==> src/rtl/rcv_fifo_ctrl_pkg.sv <==
// Shared types and constants for the 3-row receive FIFO controller.
package rcv_fifo_pkg;

    localparam int NUM_ROWS = 3;
    localparam int PTR_BITS = 2;

    typedef logic [PTR_BITS-1:0] ptr_t;

    localparam ptr_t LAST_ROW = ptr_t'(NUM_ROWS - 1);

    typedef enum logic {
        OUT_EMPTY = 1'b0,
        OUT_VALID = 1'b1
    } out_state_t;

endpackage

==> src/rtl/rcv_fifo_ctrl_if.sv <==
// Receive FIFO controller signal bundle: receiver writes, storage strobes, consumer handshake.
interface rcv_fifo_ctrl_if;
    import rcv_fifo_pkg::*;

    logic flush;
    logic wr_req;
    logic wr_en;
    ptr_t tail_ptr;
    logic rd_en;
    ptr_t head_ptr;
    logic rd_valid;
    logic rd_ready;
    logic full;
    logic empty;
    ptr_t count;
    logic overrun;

    // Environment side: receiver, storage array and consumer.
    modport master (
        output flush, wr_req, rd_ready,
        input  wr_en, tail_ptr, rd_en, head_ptr, rd_valid, full, empty, count, overrun
    );

    // Controller side.
    modport slave (
        input  flush, wr_req, rd_ready,
        output wr_en, tail_ptr, rd_en, head_ptr, rd_valid, full, empty, count, overrun
    );
endinterface

==> src/rtl/rcv_fifo_ctrl_ptr_ctr.sv <==
// Mod-3 row pointer with wrap toggle; advances on inc, clr wins over inc.
// One-cycle update, no backpressure of its own.
module rcv_ptr_ctr
    import rcv_fifo_pkg::*;
(
    input  logic clk,
    input  logic n_rst,
    input  logic inc,
    input  logic clr,
    output ptr_t ptr,
    output logic tog
);

    always_ff @(posedge clk or negedge n_rst) begin
        if (!n_rst) begin
            ptr <= '0;
            tog <= 1'b0;
        end else if (clr) begin
            ptr <= '0;
            tog <= 1'b0;
        end else if (inc) begin
            if (ptr == LAST_ROW) begin
                ptr <= '0;
                tog <= ~tog;
            end else begin
                ptr <= ptr + ptr_t'(1);
            end
        end
    end

endmodule

==> src/rtl/rcv_fifo_ctrl.sv <==
// Receive FIFO pointer/flag controller with a one-deep registered output stage.
// rd_valid follows rd_en by one cycle; rd_ready low holds the output row and stalls reads.
module rcv_fifo_ctrl
    import rcv_fifo_pkg::*;
(
    input  logic clk,
    input  logic n_rst,
    rcv_fifo_ctrl_if.slave ifc
);

    ptr_t       tail_ptr;
    ptr_t       head_ptr;
    logic       tail_tog;
    logic       head_tog;
    logic       full;
    logic       empty;
    ptr_t       count;
    logic       wr_en;
    logic       rd_en;
    logic       overrun;
    out_state_t state;
    logic [PTR_BITS:0] wrap_count;

    rcv_ptr_ctr u_tail (
        .clk   (clk),
        .n_rst (n_rst),
        .inc   (wr_en),
        .clr   (ifc.flush),
        .ptr   (tail_ptr),
        .tog   (tail_tog)
    );

    rcv_ptr_ctr u_head (
        .clk   (clk),
        .n_rst (n_rst),
        .inc   (rd_en),
        .clr   (ifc.flush),
        .ptr   (head_ptr),
        .tog   (head_tog)
    );

    assign empty = (tail_ptr == head_ptr) && (tail_tog == head_tog);
    assign full  = (tail_ptr == head_ptr) && (tail_tog != head_tog);

    // Differing toggles mean the tail has wrapped once more than the head.
    assign wrap_count = {1'b0, tail_ptr} + (PTR_BITS+1)'(NUM_ROWS) - {1'b0, head_ptr};
    assign count      = (tail_tog == head_tog) ? (tail_ptr - head_ptr) : wrap_count[PTR_BITS-1:0];

    assign wr_en = ifc.wr_req & ~full & ~ifc.flush;
    assign rd_en = ~empty & ~ifc.flush & ((state == OUT_EMPTY) | ifc.rd_ready);

    always_ff @(posedge clk or negedge n_rst) begin
        if (!n_rst) begin
            state   <= OUT_EMPTY;
            overrun <= 1'b0;
        end else if (ifc.flush) begin
            state   <= OUT_EMPTY;
            overrun <= 1'b0;
        end else begin
            overrun <= ifc.wr_req & full;
            case (state)
                OUT_EMPTY: if (rd_en) state <= OUT_VALID;
                OUT_VALID: if (ifc.rd_ready && !rd_en) state <= OUT_EMPTY;
                default:   state <= OUT_EMPTY;
            endcase
        end
    end

    assign ifc.wr_en    = wr_en;
    assign ifc.rd_en    = rd_en;
    assign ifc.tail_ptr = tail_ptr;
    assign ifc.head_ptr = head_ptr;
    assign ifc.full     = full;
    assign ifc.empty    = empty;
    assign ifc.count    = count;
    assign ifc.overrun  = overrun;
    assign ifc.rd_valid = (state == OUT_VALID);

endmodule

==> src/flat_wrapper.sv <==
// flat-port wrapper written by rule: the top's interface ports become plain ports
module rcv_fifo_ctrl_flat import rcv_fifo_pkg::*;
  (clk, n_rst, ifc_flush, ifc_wr_req, ifc_rd_ready, ifc_wr_en, ifc_tail_ptr, ifc_rd_en, ifc_head_ptr, ifc_rd_valid, ifc_full, ifc_empty, ifc_count, ifc_overrun);
  rcv_fifo_ctrl_if ifc_i ();
  input  logic clk;
  input  logic n_rst;
  input wire logic [$bits(ifc_i.flush)-1:0] ifc_flush;
  input wire logic [$bits(ifc_i.wr_req)-1:0] ifc_wr_req;
  input wire logic [$bits(ifc_i.rd_ready)-1:0] ifc_rd_ready;
  output wire logic [$bits(ifc_i.wr_en)-1:0] ifc_wr_en;
  output wire logic [$bits(ifc_i.tail_ptr)-1:0] ifc_tail_ptr;
  output wire logic [$bits(ifc_i.rd_en)-1:0] ifc_rd_en;
  output wire logic [$bits(ifc_i.head_ptr)-1:0] ifc_head_ptr;
  output wire logic [$bits(ifc_i.rd_valid)-1:0] ifc_rd_valid;
  output wire logic [$bits(ifc_i.full)-1:0] ifc_full;
  output wire logic [$bits(ifc_i.empty)-1:0] ifc_empty;
  output wire logic [$bits(ifc_i.count)-1:0] ifc_count;
  output wire logic [$bits(ifc_i.overrun)-1:0] ifc_overrun;
  assign ifc_i.flush = ifc_flush;
  assign ifc_i.wr_req = ifc_wr_req;
  assign ifc_i.rd_ready = ifc_rd_ready;
  assign ifc_wr_en = ifc_i.wr_en;
  assign ifc_tail_ptr = ifc_i.tail_ptr;
  assign ifc_rd_en = ifc_i.rd_en;
  assign ifc_head_ptr = ifc_i.head_ptr;
  assign ifc_rd_valid = ifc_i.rd_valid;
  assign ifc_full = ifc_i.full;
  assign ifc_empty = ifc_i.empty;
  assign ifc_count = ifc_i.count;
  assign ifc_overrun = ifc_i.overrun;
  rcv_fifo_ctrl u_core (.clk(clk), .n_rst(n_rst), .ifc(ifc_i));
endmodule
==> config.mk <==
export PLATFORM = ihp-sg13g2
export DESIGN_NAME = rcv_fifo_ctrl_flat
export DESIGN_NICKNAME = d
export VERILOG_FILES = /design/src/rtl/rcv_fifo_ctrl_pkg.sv /design/src/rtl/rcv_fifo_ctrl_if.sv /design/src/rtl/rcv_fifo_ctrl_ptr_ctr.sv /design/src/rtl/rcv_fifo_ctrl.sv /design/src/flat_wrapper.sv
export SDC_FILE = /design/constraint.sdc
export NUM_CORES = 1
export LEC_CHECK = 0
export BUFFER_PORTS_ARGS = -buffer_cell sg13g2_buf_1
export CAP_MARGIN = 10
export CORE_AREA = 18 18 81 84
export DETAILED_ROUTE_END_ITERATION = 12
export DIE_AREA = 0 0 99 102
export PLACE_DENSITY = 0.46
export SLEW_MARGIN = 40
export SYNTH_ARGS = -nofsm -noshare
export SYNTH_HDL_FRONTEND = slang
export SYNTH_SLANG_ARGS = --single-unit
==> constraint.sdc <==
create_clock -name clk -period 1.49 [get_ports clk]
set_input_delay 0.298 -clock clk [delete_from_list [all_inputs] [get_ports clk]]
set_output_delay 0.298 -clock clk [all_outputs]
set_load 0.02 [all_outputs]
---- After elaboration in Yosys (flattened, before gate mapping) ----
Cells that the tools add are included.
Widths: inputs -> output; s select.
cells by class
  bitwise gates (word level) .............. 12
  muxes and demuxes ....................... 18
  reduce and logical (&&, ||, !) cells .... 10
  equal/unequal tests ..................... 5
  add/sub/neg operators ................... 5
operators with widths
  operator             number
  $mux 2               7
  $mux 1               10
  $reduce_bool 2->1    4
  $not 1->1            6
  $and 1x1->1          5
  $add 2x1->2 const B  2
  $eq 2x2->1 const B   2
  $reduce_and 2->1     2
  $sub 2x2->2          2
  $logic_and 1x1->1    3
  $add 2x2->2 const B  1
  $eq 2x2->1           1
  $pmux 1 s2           1
  $eq 1x1->1           1
  $logic_not 1->1      1
  $ne 1x1->1           1
  $or 1x1->1           1
word-level totals
  register bits ........................... 8
  bits of input ports ..................... 5
  word-level logic and storage cells ...... 56
  output and inout bits ................... 12

---- Depth between registers and ports, before layout ----
Gate-level depths: netlist of the first run.
  depth after elaboration ................. 10
  depth in mapped cells ................... 6
  gate-level depth less buffers ........... 5

---- Hierarchy ----
A second synthesis of the first run with hierarchy kept.
second synthesis, totals
  cells, all modules ...................... 45
  area total of the unflattened synthesis .. 800.2 µm²
modules (own cells, without submodules)
  module                        area each (µm²)  cells an instance  sequential area each (µm²)  instances
  rcv_fifo_ctrl                 306.6            20                 98.0                        1
  rcv_ptr_ctr at u_core.u_head  248.6            12                 147.0                       1
  rcv_ptr_ctr at u_core.u_tail  244.9            13                 147.0                       1

---- Worst setup path before layout of the first run ----
OpenSTA, ideal clock, no wires.
  path kind ............................... reg2out
  start ................................... register u_core.u_tail.ptr[0]
  end ..................................... output ifc_rd_en
  buffers on the path ..................... 1
  arrival time ............................ 0.883 ns
  required time ........................... 1.192 ns
  cell stages (with the launch flop) ...... 5
  setup slack ............................. 0.309 ns
  path through ............................ dfrbpq_1 buf_8 xor2_1 nor3_2 nor3_1
between the ends
  longest elaborated chain between the ends .. 5
RTL lines
  item                       line                         RTL
  start: declaration         rcv_fifo_ctrl_ptr_ctr.sv:10  output ptr_t ptr,
  start signal: assignment   rcv_fifo_ctrl_ptr_ctr.sv:26  ptr <= ptr + ptr_t'(1);
  $eq 2x2->1                 rcv_fifo_ctrl.sv:42          assign empty = (tail_ptr == head_ptr) && (tail_tog == head_tog);
  $logic_and 1x1->1          rcv_fifo_ctrl.sv:42
  via ifc_empty              flat_wrapper.sv:16           output wire logic [$bits(ifc_i.empty)-1:0] ifc_empty;
  $not 1->1                  rcv_fifo_ctrl.sv:50          assign rd_en = ~empty & ~ifc.flush & ((state == OUT_EMPTY) | ifc.rd_ready);
  $and 1x1->1 (2 in series)  rcv_fifo_ctrl.sv:50
  end: declaration           flat_wrapper.sv:12           output wire logic [$bits(ifc_i.rd_en)-1:0] ifc_rd_en;
The timed path passes the listed nets, and every way through them passes these cells.

---- Final worst setup path of the first run ----
  start ................................... register u_core.u_head.tog
  end ..................................... output ifc_rd_en
between the ends
  longest elaborated chain between the ends .. 5
RTL lines
  item                       line                         RTL
  start: declaration         rcv_fifo_ctrl_ptr_ctr.sv:11  output logic tog
  start signal: assignment   rcv_fifo_ctrl_ptr_ctr.sv:24  tog <= ~tog;
  $eq 1x1->1                 rcv_fifo_ctrl.sv:42
  $logic_and 1x1->1          rcv_fifo_ctrl.sv:42
  $not 1->1                  rcv_fifo_ctrl.sv:50
  $and 1x1->1 (2 in series)  rcv_fifo_ctrl.sv:50
No other way between the ends.

==> impl_metrics.json, run 1 <==
{
  "slowest_delay_ns": 0.23,
  "cts_htree_levels": 1,
  "grt_pass1_wl_um": 2940,
  "grt.overflow.total": 0,
  "max-clock-path-buffers": 2,
  "core_region_area_sq_um": 4010,
  "powerDensity_nw_per_um2": 753,
  "maxSlewViolCount": 0,
  "drv_fanout": 0,
  "num_rows": 17,
  "final_hold_viol_count": 0,
  "tightest_slew_ns": 0.242,
  "n_antenna_cell": 0,
  "syn_area_per_cell_sq_um": 15.5,
  "num_tap_cells": 0,
  "cap_violations": 0,
  "vias": 490,
  "grt_max_degree": 9,
  "drt_iter0_drc": 21,
  "p_leak_nw": 183,
  "viasPerCell": 5.83,
  "wl_metal4_um": 29,
  "grt_pass1_vias": 487,
  "yosys_warnings": 1,
  "final_nets": 91,
  "dieArea_sq_um": 10100,
  "ys_types": 19,
  "synth_top_cell_by_area": "dfrbpq_1",
  "fin_hold_ws_ns": 0.335,
  "layout_worst_path_cycle_share_pct": 91.7,
  "tns_ns": 0,
  "ant_nets": 0,
  "clock_latency_ns": 0.15,
  "synth_top_area_share_pct": 43.5,
  "drive_above_1_share_pct": 8.33,
  "critPathSlowestCell": "dfrbpq_1",
  "initial_core_util_pct": 22.5,
  "syn_area_sq_um": 902,
  "cts_tree": "done",
  "clk_pin_slew_ns": 0.05,
  "path_cells": "xor2_1 -> buf_1 -> nor3_2 -> nor3_1 -> buf_1",
  "dpl.hpwl_um": 1460,
  "switching_power_w": 0.000295,
  "cts.sinks": 8,
  "worst_slack_ns": 0.124,
  "drc": 0,
  "synthTopCellsByArea": "dfrbpq_1 (43%), o21ai_1 (9.1%), a21oi_1 (7.0%)",
  "finClkSkew_ns": 0.00332,
  "max_clock_freq_mhz": 732,
  "start_kind": "flop",
  "cts_buffers": 3,
  "drt-total-wl_um": 1960,
  "slew_headroom_pct": 90.4,
  "reg2reg_slack_ns": 0.43,
  "die_h_um": 102,
  "endpoint_kind": "output pin",
  "cp.required_ns": 1.19,
  "ios": 17,
  "p_int_w": 0.000519,
  "drt_pass1_iterations": 3,
  "wl_metal2_um": 990,
  "arrival_ns": 1.07,
  "yosysSeqAreaShare_pct": 43.5,
  "cts_root_buffer": "buf_2",
  "metal3_length_um": 940,
  "area_growth_pct": 19.9,
  "io_buffer_count": 16,
  "die_w_um": 99,
  "syn-num-nets": 63,
  "wl_per_cell_um": 23.3,
  "netlist_instances": 58,
  "antenna_found_initial": 0,
  "critPathKind": "flop to output pin",
  "p_seq_share_pct": 46.5,
  "crit_fanout": 7,
  "critPathMostFrequentCell": "buf_1",
  "fin_crit_ns": 1.37,
  "p_comb_share_pct": 42.7,
  "routabilityCongestion": 0.496,
  "setup_viol": 0,
  "peakVddDrop_v": 0.00393,
  "synth-seq-cells": 8,
  "fin_util_pct": 27.0,
  "grt_use_total_pct": 2.78,
  "p_clk_share_pct": 10.8,
  "status": "finished clean",
  "holdCritPathClass": "flop to flop",
  "pre_cts_slack_ns": 0.262,
  "switching_share_pct": 36.2
}
==> placed cells by master (no fill, tap or decap), types with 3 or more instances in the layout <==
cell,n
nand2_1,4
buf_1,23
xor2_1,3
nor2_1,4
xnor2_1,4
a21oi_1,7
inv_1,4
or4_1,3
o21ai_1,9
nand3_1,3
buf_2,4
dfrbpq_1,8
==> path summary, 6_finish.rpt <==
check / to / startpoint / cells after the start
worst max-delay path: ifc_rd_en / u_core.u_head.tog / 5
worst min-delay path: u_core.ifc.rd_valid / u_core.ifc.rd_valid / 2
worst max register to register: u_core.u_head.ptr[0] / u_core.u_head.tog / 5
worst min register to register: u_core.ifc.rd_valid / u_core.ifc.rd_valid / 2
max in group asynchronous: u_core.u_tail.tog / n_rst / 1
min in group asynchronous: u_core.u_head.ptr[1] / n_rst / 1
==> cell families after synthesis <==
family / Yosys count / synth area share, %
compound gates: 17 / 17.7
simple gates: 20 / 21.7
xor+xnor: 7 / 11.3
buf+inv: 6 / 5.84
flops: 8 / 43.5
==> area by class of cell <==
cell class,count,area (sq um)
multi-input combinational,44,457
sequential,8,392
clock buffer,3,27.2
fill,295,2930
timing repair buffer,24,176
inverter,5,29.0
==> critical path: cells and delay by family, from the launching register on <==
kind,cells,cell delay [ns]
xor gates and xnor gates,1,0.23
buffers and inverters,2,0.27
and+or+nand+nor,2,0.18
DFF,1,0.23
==> synth_stat cells <==
cell type / count
a21oi_1: 7
a21oi_2: 1
and3_1: 1
buf_8: 1
dfrbpq_1: 8
inv_1: 4
inv_2: 1
nand2_1: 4
nand2b_1: 1
nand3_1: 3
nand4_1: 1
nor2_1: 4
nor2b_1: 1
nor3_1: 1
nor3_2: 1
o21ai_1: 9
or4_1: 3
xnor2_1: 4
xor2_1: 3
==> power by group through the flow <==
| stage | logic [W] | clock network [W] | registers (W) |
|---|---|---|---|
| 3_5_place_dp | 0.000320 | 0 | 0.000384 |
| 2_1_floorplan | 0.000209 | 0 | 0.000395 |
| 3_3_place_gp | 0.000323 | 0 | 0.000381 |
| 6_report | 0.000348 | 0.0000879 | 0.000379 |
| 4_1_cts | 0.000321 | 0.0000909 | 0.000379 |
| 5_1_grt | 0.000383 | 0.000102 | 0.000385 |
==> what timing repair did <==
action / 4_1_cts / 5_1_grt
hold buffers: 0 / 0
setup endpoints to repair: 0 / 3
setup buffers: 0 / 6
resized for setup: 0 / 1
==> stage by stage <==
| step | power (W) | cells | instance area (sq um) |
|---|---|---|---|
| 2_1_floorplan | 0.000604 | 58 | 902 |
| 3_5_place_dp | 0.000704 | 75 | 1010 |
| 3_3_place_gp | 0.000704 | 75 | 1010 |
| 4_1_cts | 0.000791 | 78 | 1040 |
| 5_1_grt | 0.000870 | 84 | 1080 |
| 6_report | 0.000814 | 84 | 1080 |
==> registers in the layout, summed over array words and instances, names as in the netlist <==
name	flops
u_core.u_tail.tog	1
u_core.u_head.tog	1
u_core.ifc.rd_valid	1
u_core.u_head.ptr	2
u_core.ifc.overrun	1
u_core.u_tail.ptr	2
==> layer usage <==
layer	vias to the layer above	GRT usage (%)	share of wire, %
Metal2	224	6.30	51
Metal4	0	0	1.5
Metal1	262	-	-
Metal5	-	0	0
Metal3	4	4.94	48
(Power assumes the default switching activity.)
==> inputs of run 2 (changes only) <==
--- a/config.mk
+++ b/config.mk
@@ -10,7 +10,9 @@
 export CORE_AREA = 18 18 81 84
 export DETAILED_ROUTE_END_ITERATION = 12
 export DIE_AREA = 0 0 99 102
+export HOLD_SLACK_MARGIN = 0.1
 export PLACE_DENSITY = 0.46
+export REMOVE_ABC_BUFFERS = 1
 export SLEW_MARGIN = 40
 export SYNTH_ARGS = -nofsm -noshare
 export SYNTH_HDL_FRONTEND = slang
==> constraint.sdc (replaced) <==
create_clock -name clk -period 1.64 [get_ports clk]
set_input_delay 0.328 -clock clk [delete_from_list [all_inputs] [get_ports clk]]
set_output_delay 0.328 -clock clk [all_outputs]
set_load 0.02 [all_outputs]
==> run 2 against run 1 <==
  * Worst setup slack better by 0.060 ns
  * Cell count decreased by 8.3%
  * Global-route usage is 0.10 points lower
  * Sequential cell count did not move
  * Clock skew is 0.0011 ns lower
  * Core utilization fell by 1.3 points
  * Combinational power fell by 19%
  * Clock power is 14% lower
  * Count of clock-buffer cells in the layout is the same
  * Final area shrank 4.9%
  * Sequential power down 9.5%
  * Die area unchanged
  * Highest routed layer unchanged
==> impl_metrics.json, run 2 (synthesis gave the netlist of run 1 again) <==
{
  "status": "finished clean",
  "maxSlewViolCount": 0,
  "crit_fanout": 7,
  "ant_nets": 0,
  "ios": 17,
  "cts_buffers": 3,
  "initial_core_util_pct": 22.5,
  "max_clock_freq_mhz": 687,
  "dieArea_sq_um": 10100,
  "cts_hold_buf": 0,
  "cts_htree_levels": 1,
  "start_kind": "flop",
  "setup_viol": 0,
  "cts_tree": "done",
  "finClkSkew_ns": 0.00219,
  "clk_pin_slew_ns": 0.05,
  "drv_fanout": 0,
  "endpoint_kind": "output pin",
  "grt_pass1_wl_um": 2920,
  "final_common_cell": "buf_1",
  "viasPerCell": 5.99,
  "path_cells": "buf_1 -> xor2_1 -> nor3_2 -> nor3_1 -> buf_1",
  "cts.sinks": 8,
  "grt.overflow.total": 0,
  "num_rows": 17,
  "drt-total-wl_um": 1720,
  "drt_iter0_drc": 10,
  "fin_crit_ns": 1.46,
  "antenna_found_initial": 0,
  "routabilityCongestion": 0.460,
  "wl_per_cell_um": 22.3,
  "area_growth_pct": 14.1,
  "rsz0062_at_grt": "false",
  "final_nets": 84,
  "arrival_ns": 1.13,
  "cts_root_buffer": "buf_2",
  "io_buffer_count": 16,
  "critPathMostFrequentCell": "buf_1",
  "worst_slack_ns": 0.184,
  "slew_headroom_pct": 90.7,
  "peakVddDrop_v": 0.00245,
  "grt_pass1_vias": 489,
  "core_region_area_sq_um": 4010,
  "max-clock-path-buffers": 2,
  "drive_above_1_share_pct": 7.79,
  "cts_resized": 0,
  "drt_pass1_iterations": 2,
  "worst-path-buf-inv": 2,
  "mostFrequentLayoutCells": "buf_1 (17), o21ai_1 (9), dfrbpq_1 (8)",
  "drc": 0,
  "pre_cts_slack_ns": 0.358,
  "postCtsSetupBuffers": 0,
  "vias": 461,
  "critical_path.top_delay_family": "buffers and inverters",
  "p_leak_nw": 187,
  "cap_violations": 0,
  "tns_ns": 0,
  "cp.required_ns": 1.31,
  "clock_latency_ns": 0.15,
  "n_antenna_cell": 0,
  "powerDensity_nw_per_um2": 680,
  "grt_use_total_pct": 2.68,
  "die_w_um": 99,
  "grt_max_degree": 9,
  "top_regs": "u_core.u_head.ptr (2), u_core.u_tail.ptr (2)",
  "final_hold_viol_count": 0,
  "layout_worst_path_cycle_share_pct": 88.8,
  "holdCritPathClass": "flop to flop",
  "die_h_um": 102,
  "tightest_slew_ns": 0.234,
  "dpl.hpwl_um": 1370,
  "critPathKind": "flop to output pin",
  "slowest_delay_ns": 0.23,
  "critPathSlowestCell": "dfrbpq_1",
  "num_tap_cells": 0
}
-- run 2: cell count changes in the layout (fill, tap and decap cells not counted), sizes merged --
cell / before / now
buf: 27 / 20
-- run 2: worst paths after layout --
check / start / to / slack, ns / depth (start not counted)
max: u_core.u_tail.ptr[0] / ifc_rd_en / 0.18 / 5
max reg2reg: u_core.u_tail.ptr[0] / u_core.u_head.ptr[1] / 0.51 / 5
max in group asynchronous: n_rst / u_core.u_tail.ptr[0] / 1.08 / 1
min in group asynchronous: n_rst / u_core.ifc.rd_valid / 0.53 / 1
min reg2reg: u_core.ifc.rd_valid / u_core.ifc.rd_valid / 0.34 / 2
min: u_core.ifc.rd_valid / u_core.ifc.rd_valid / 0.34 / 2
-- run 2: power by group --
group / switching (W) / internal, W
logic: 0.000179 / 0.000102
clock network: 0.0000393 / 0.0000361
registers: 0.0000293 / 0.000314
total: 0.000248 / 0.000452
-- run 2: area by class of cell --
type,count,area (sq um)
Multi-Input combinational cell,44,457
Clock buffer,3,27.2
Timing Repair Buffer,17,123
Inverter,5,29.0
Fill cell,289,2980
Sequential cell,8,392
-- run 2: routing by layer --
| metal | vias up | wire length [um] | track usage (%) |
|---|---|---|---|
| Metal1 | 246 | - | - |
| Metal2 | 211 | 927 | 7.33 |
| Metal3 | 4 | 763 | 3.75 |
| Metal4 | 0 | 26 | 0 |
| Metal5 | - | 0 | 0 |
-- run 2: metrics by stage --
step / cell area, sq um / power (W) / instances / util (%) / hold WS (ns)
2_1_floorplan: 878 / 0.000541 / 57 / - / 0.310
3_3_place_gp: 1000 / 0.000633 / 74 / 25.0 / 0.329
3_5_place_dp: 1000 / 0.000631 / 74 / 25.0 / 0.321
4_1_cts: 1030 / 0.000706 / 77 / 25.7 / 0.340
5_1_grt: 1030 / 0.000749 / 77 / 25.7 / 0.373
6_report: 1030 / 0.000700 / 77 / 25.7 / 0.340
-- run 2: worst reg2reg max path, stage delays in order, from the launching register on --
cell	delay (ns)
dfrbpq_1	0.23
buf_1	0.17
xor2_1	0.21
nor3_2	0.11
or4_1	0.21
a21oi_1	0.07
==> inputs of run 3 (changes only) <==
--- a/config.mk
+++ b/config.mk
@@ -7,11 +7,13 @@
 export LEC_CHECK = 0
 export BUFFER_PORTS_ARGS = -buffer_cell sg13g2_buf_1
 export CAP_MARGIN = 10
+export CELL_PAD_IN_SITES_DETAIL_PLACEMENT = 0
+export CELL_PAD_IN_SITES_GLOBAL_PLACEMENT = 1
 export CORE_AREA = 18 18 81 84
 export DETAILED_ROUTE_END_ITERATION = 12
 export DIE_AREA = 0 0 99 102
 export HOLD_SLACK_MARGIN = 0.1
-export PLACE_DENSITY = 0.46
+export PLACE_DENSITY = 0.56
 export REMOVE_ABC_BUFFERS = 1
 export SLEW_MARGIN = 40
 export SYNTH_ARGS = -nofsm -noshare
==> run 3 against run 2 <==
  * First-iteration DRC count rose to 4.9 times the previous value
  * Clock skew up 0.00080 ns
  * Clock power up 5.0%
  * Core utilization up 0.41 points
  * Total power up 1.3%
  * Die area unchanged
  * Count of clock-buffer cells in the layout unchanged
  * Non-clock buffer count up 2
  * Hold slack better by 0.0091 ns
  * Critical path type unchanged
  * Critical endpoint is now ifc_wr_en
  * Highest routed layer unchanged
==> impl_metrics.json, run 3 (synthesis gave the netlist of run 1 again) <==
{
  "peakVddDrop_v": 0.00238,
  "cts.sinks": 8,
  "top_regs": "u_core.u_head.ptr (2), u_core.u_tail.ptr (2)",
  "cts_root_buffer": "buf_2",
  "finClkSkew_ns": 0.00298,
  "drt_iter0_drc": 49,
  "rsz0062_at_grt": "false",
  "endpoint_kind": "output pin",
  "grt_pass1_wl_um": 3000,
  "postCtsSetupBuffers": 0,
  "final_hold_viol_count": 0,
  "critPathKind": "flop to output pin",
  "drt-total-wl_um": 1790,
  "r2r_cells": 5,
  "maxSlewViolCount": 0,
  "critPathSlowestCell": "dfrbpq_1",
  "clk_pin_slew_ns": 0.05,
  "antenna_found_initial": 0,
  "start_kind": "flop",
  "power_w": 0.000709,
  "dieArea_sq_um": 10100,
  "fin_util_pct": 26.1,
  "clock_latency_ns": 0.15,
  "cts_tree": "done",
  "cts_buffers": 3,
  "initial_core_util_pct": 22.5,
  "wl_per_cell_um": 22.7,
  "reg2reg_slack_ns": 0.56,
  "status": "finished clean",
  "drv_fanout": 0,
  "vias": 456,
  "dpl.hpwl_um": 1400,
  "die_h_um": 102,
  "cts_htree_levels": 1,
  "fin_hold_ws_ns": 0.349,
  "crit_fanout": 8,
  "n_antenna_cell": 0,
  "slowest_delay_ns": 0.28,
  "routabilityCongestion": 0.492,
  "cts_hold_buf": 0,
  "viasPerCell": 5.77,
  "timing.rr.start": "u_core.u_tail.ptr[0]",
  "ant_nets": 0,
  "hold_end": "u_core.ifc.rd_valid",
  "tns_ns": 0,
  "cap_violations": 0,
  "tightest_slew_ns": 0.233,
  "io_buffer_count": 16,
  "hold_start": "u_core.ifc.rd_valid",
  "cp.required_ns": 1.31,
  "arrival_ns": 1.12,
  "max-clock-path-buffers": 2,
  "holdCritPathClass": "flop to flop",
  "max_clock_freq_mhz": 692,
  "grt_max_degree": 9,
  "fin_crit_ns": 1.45,
  "setup_viol": 0,
  "holdPathStages": 2,
  "p_leak_nw": 186,
  "mostFrequentLayoutCells": "buf_1 (18), o21ai_1 (9), dfrbpq_1 (8)",
  "core_region_area_sq_um": 4010,
  "cts_resized": 0,
  "num_rows": 17,
  "grt_pass1_vias": 503,
  "die_w_um": 99,
  "grt_use_total_pct": 2.80,
  "final_nets": 86,
  "path_cells": "xnor2_1 -> nand3_1 -> buf_2 -> inv_2 -> nor2_1 -> buf_1",
  "area_growth_pct": 15.9,
  "fill_cells": 291,
  "layout_worst_path_cycle_share_pct": 88.2,
  "drt_pass1_iterations": 4,
  "slew_headroom_pct": 90.7,
  "grt.overflow.total": 0,
  "powerDensity_nw_per_um2": 678,
  "num_tap_cells": 0,
  "drc": 0,
  "final_common_cell": "buf_1",
  "rr_endpoint": "u_core.u_head.ptr[0]",
  "worst-path-buf-inv": 3,
  "critical_path.top_delay_family": "flip-flops",
  "ios": 17,
  "drive_above_1_share_pct": 8.86
}
[run 3: cell count changes in the layout (fill, tap and decap cells not counted), sizes merged]
cell,delta
buf,+2
[run 3: final cells by class]
class | instances | area [sq um] | area share (%)
sequential | 8 | 392 | 37.5
timing repair buffer | 19 | 140 | 13.4
multi-input combinational | 44 | 457 | 43.8
inverter | 5 | 29.0 | 2.78
clock buffer | 3 | 27.2 | 2.60
[run 3: layer usage]
layer   track usage (%)  wire (um)  vias to the layer above
Metal5                0          0                        -
Metal4                0          2                        0
Metal3             4.20        779                        2
Metal2             7.29       1010                      202
Metal1                -          -                      252
[run 3: metrics by stage]
| step | std cells | setup slack [ns] | area [sq um] |
|---|---|---|---|
| final | 79 | 0.194 | 1050 |
| after global routing | 79 | 0.0696 | 1050 |
| after CTS | 77 | 0.195 | 1030 |
| after detailed placement | 74 | 0.385 | 1000 |
| after global placement | 74 | 0.352 | 1000 |
| after floorplan | 57 | 0.418 | 878 |
[run 3: how the worst max path moves through the flow]
stage                          from           end  slack (ns)  cells after the start
4_1_cts           u_core.u_head.tog     ifc_wr_en        0.20                      5
3_3_place_gp      u_core.u_head.tog  ifc_count[1]        0.35                      5
2_1_floorplan  u_core.u_tail.ptr[0]     ifc_rd_en        0.42                      3
5_1_grt        u_core.u_head.ptr[0]     ifc_wr_en        0.07                      6
3_5_place_dp   u_core.u_tail.ptr[0]     ifc_rd_en        0.38                      5
6_report       u_core.u_head.ptr[0]     ifc_wr_en        0.19                      6
[run 3: worst register-to-register path, stage delays in order, from the launching register on]
cell	delay, ns
dfrbpq_1	0.24
buf_1	0.15
xor2_1	0.19
nor3_2	0.11
or4_1	0.21
a21oi_1	0.06
[run 3: report_power, final]
| group | total, W | switching (W) | internal (W) |
|---|---|---|---|
| sequential | 0.000345 | 0.0000313 | 0.000313 |
| combinational | 0.000285 | 0.000180 | 0.000105 |
| clock | 0.0000793 | 0.0000429 | 0.0000362 |
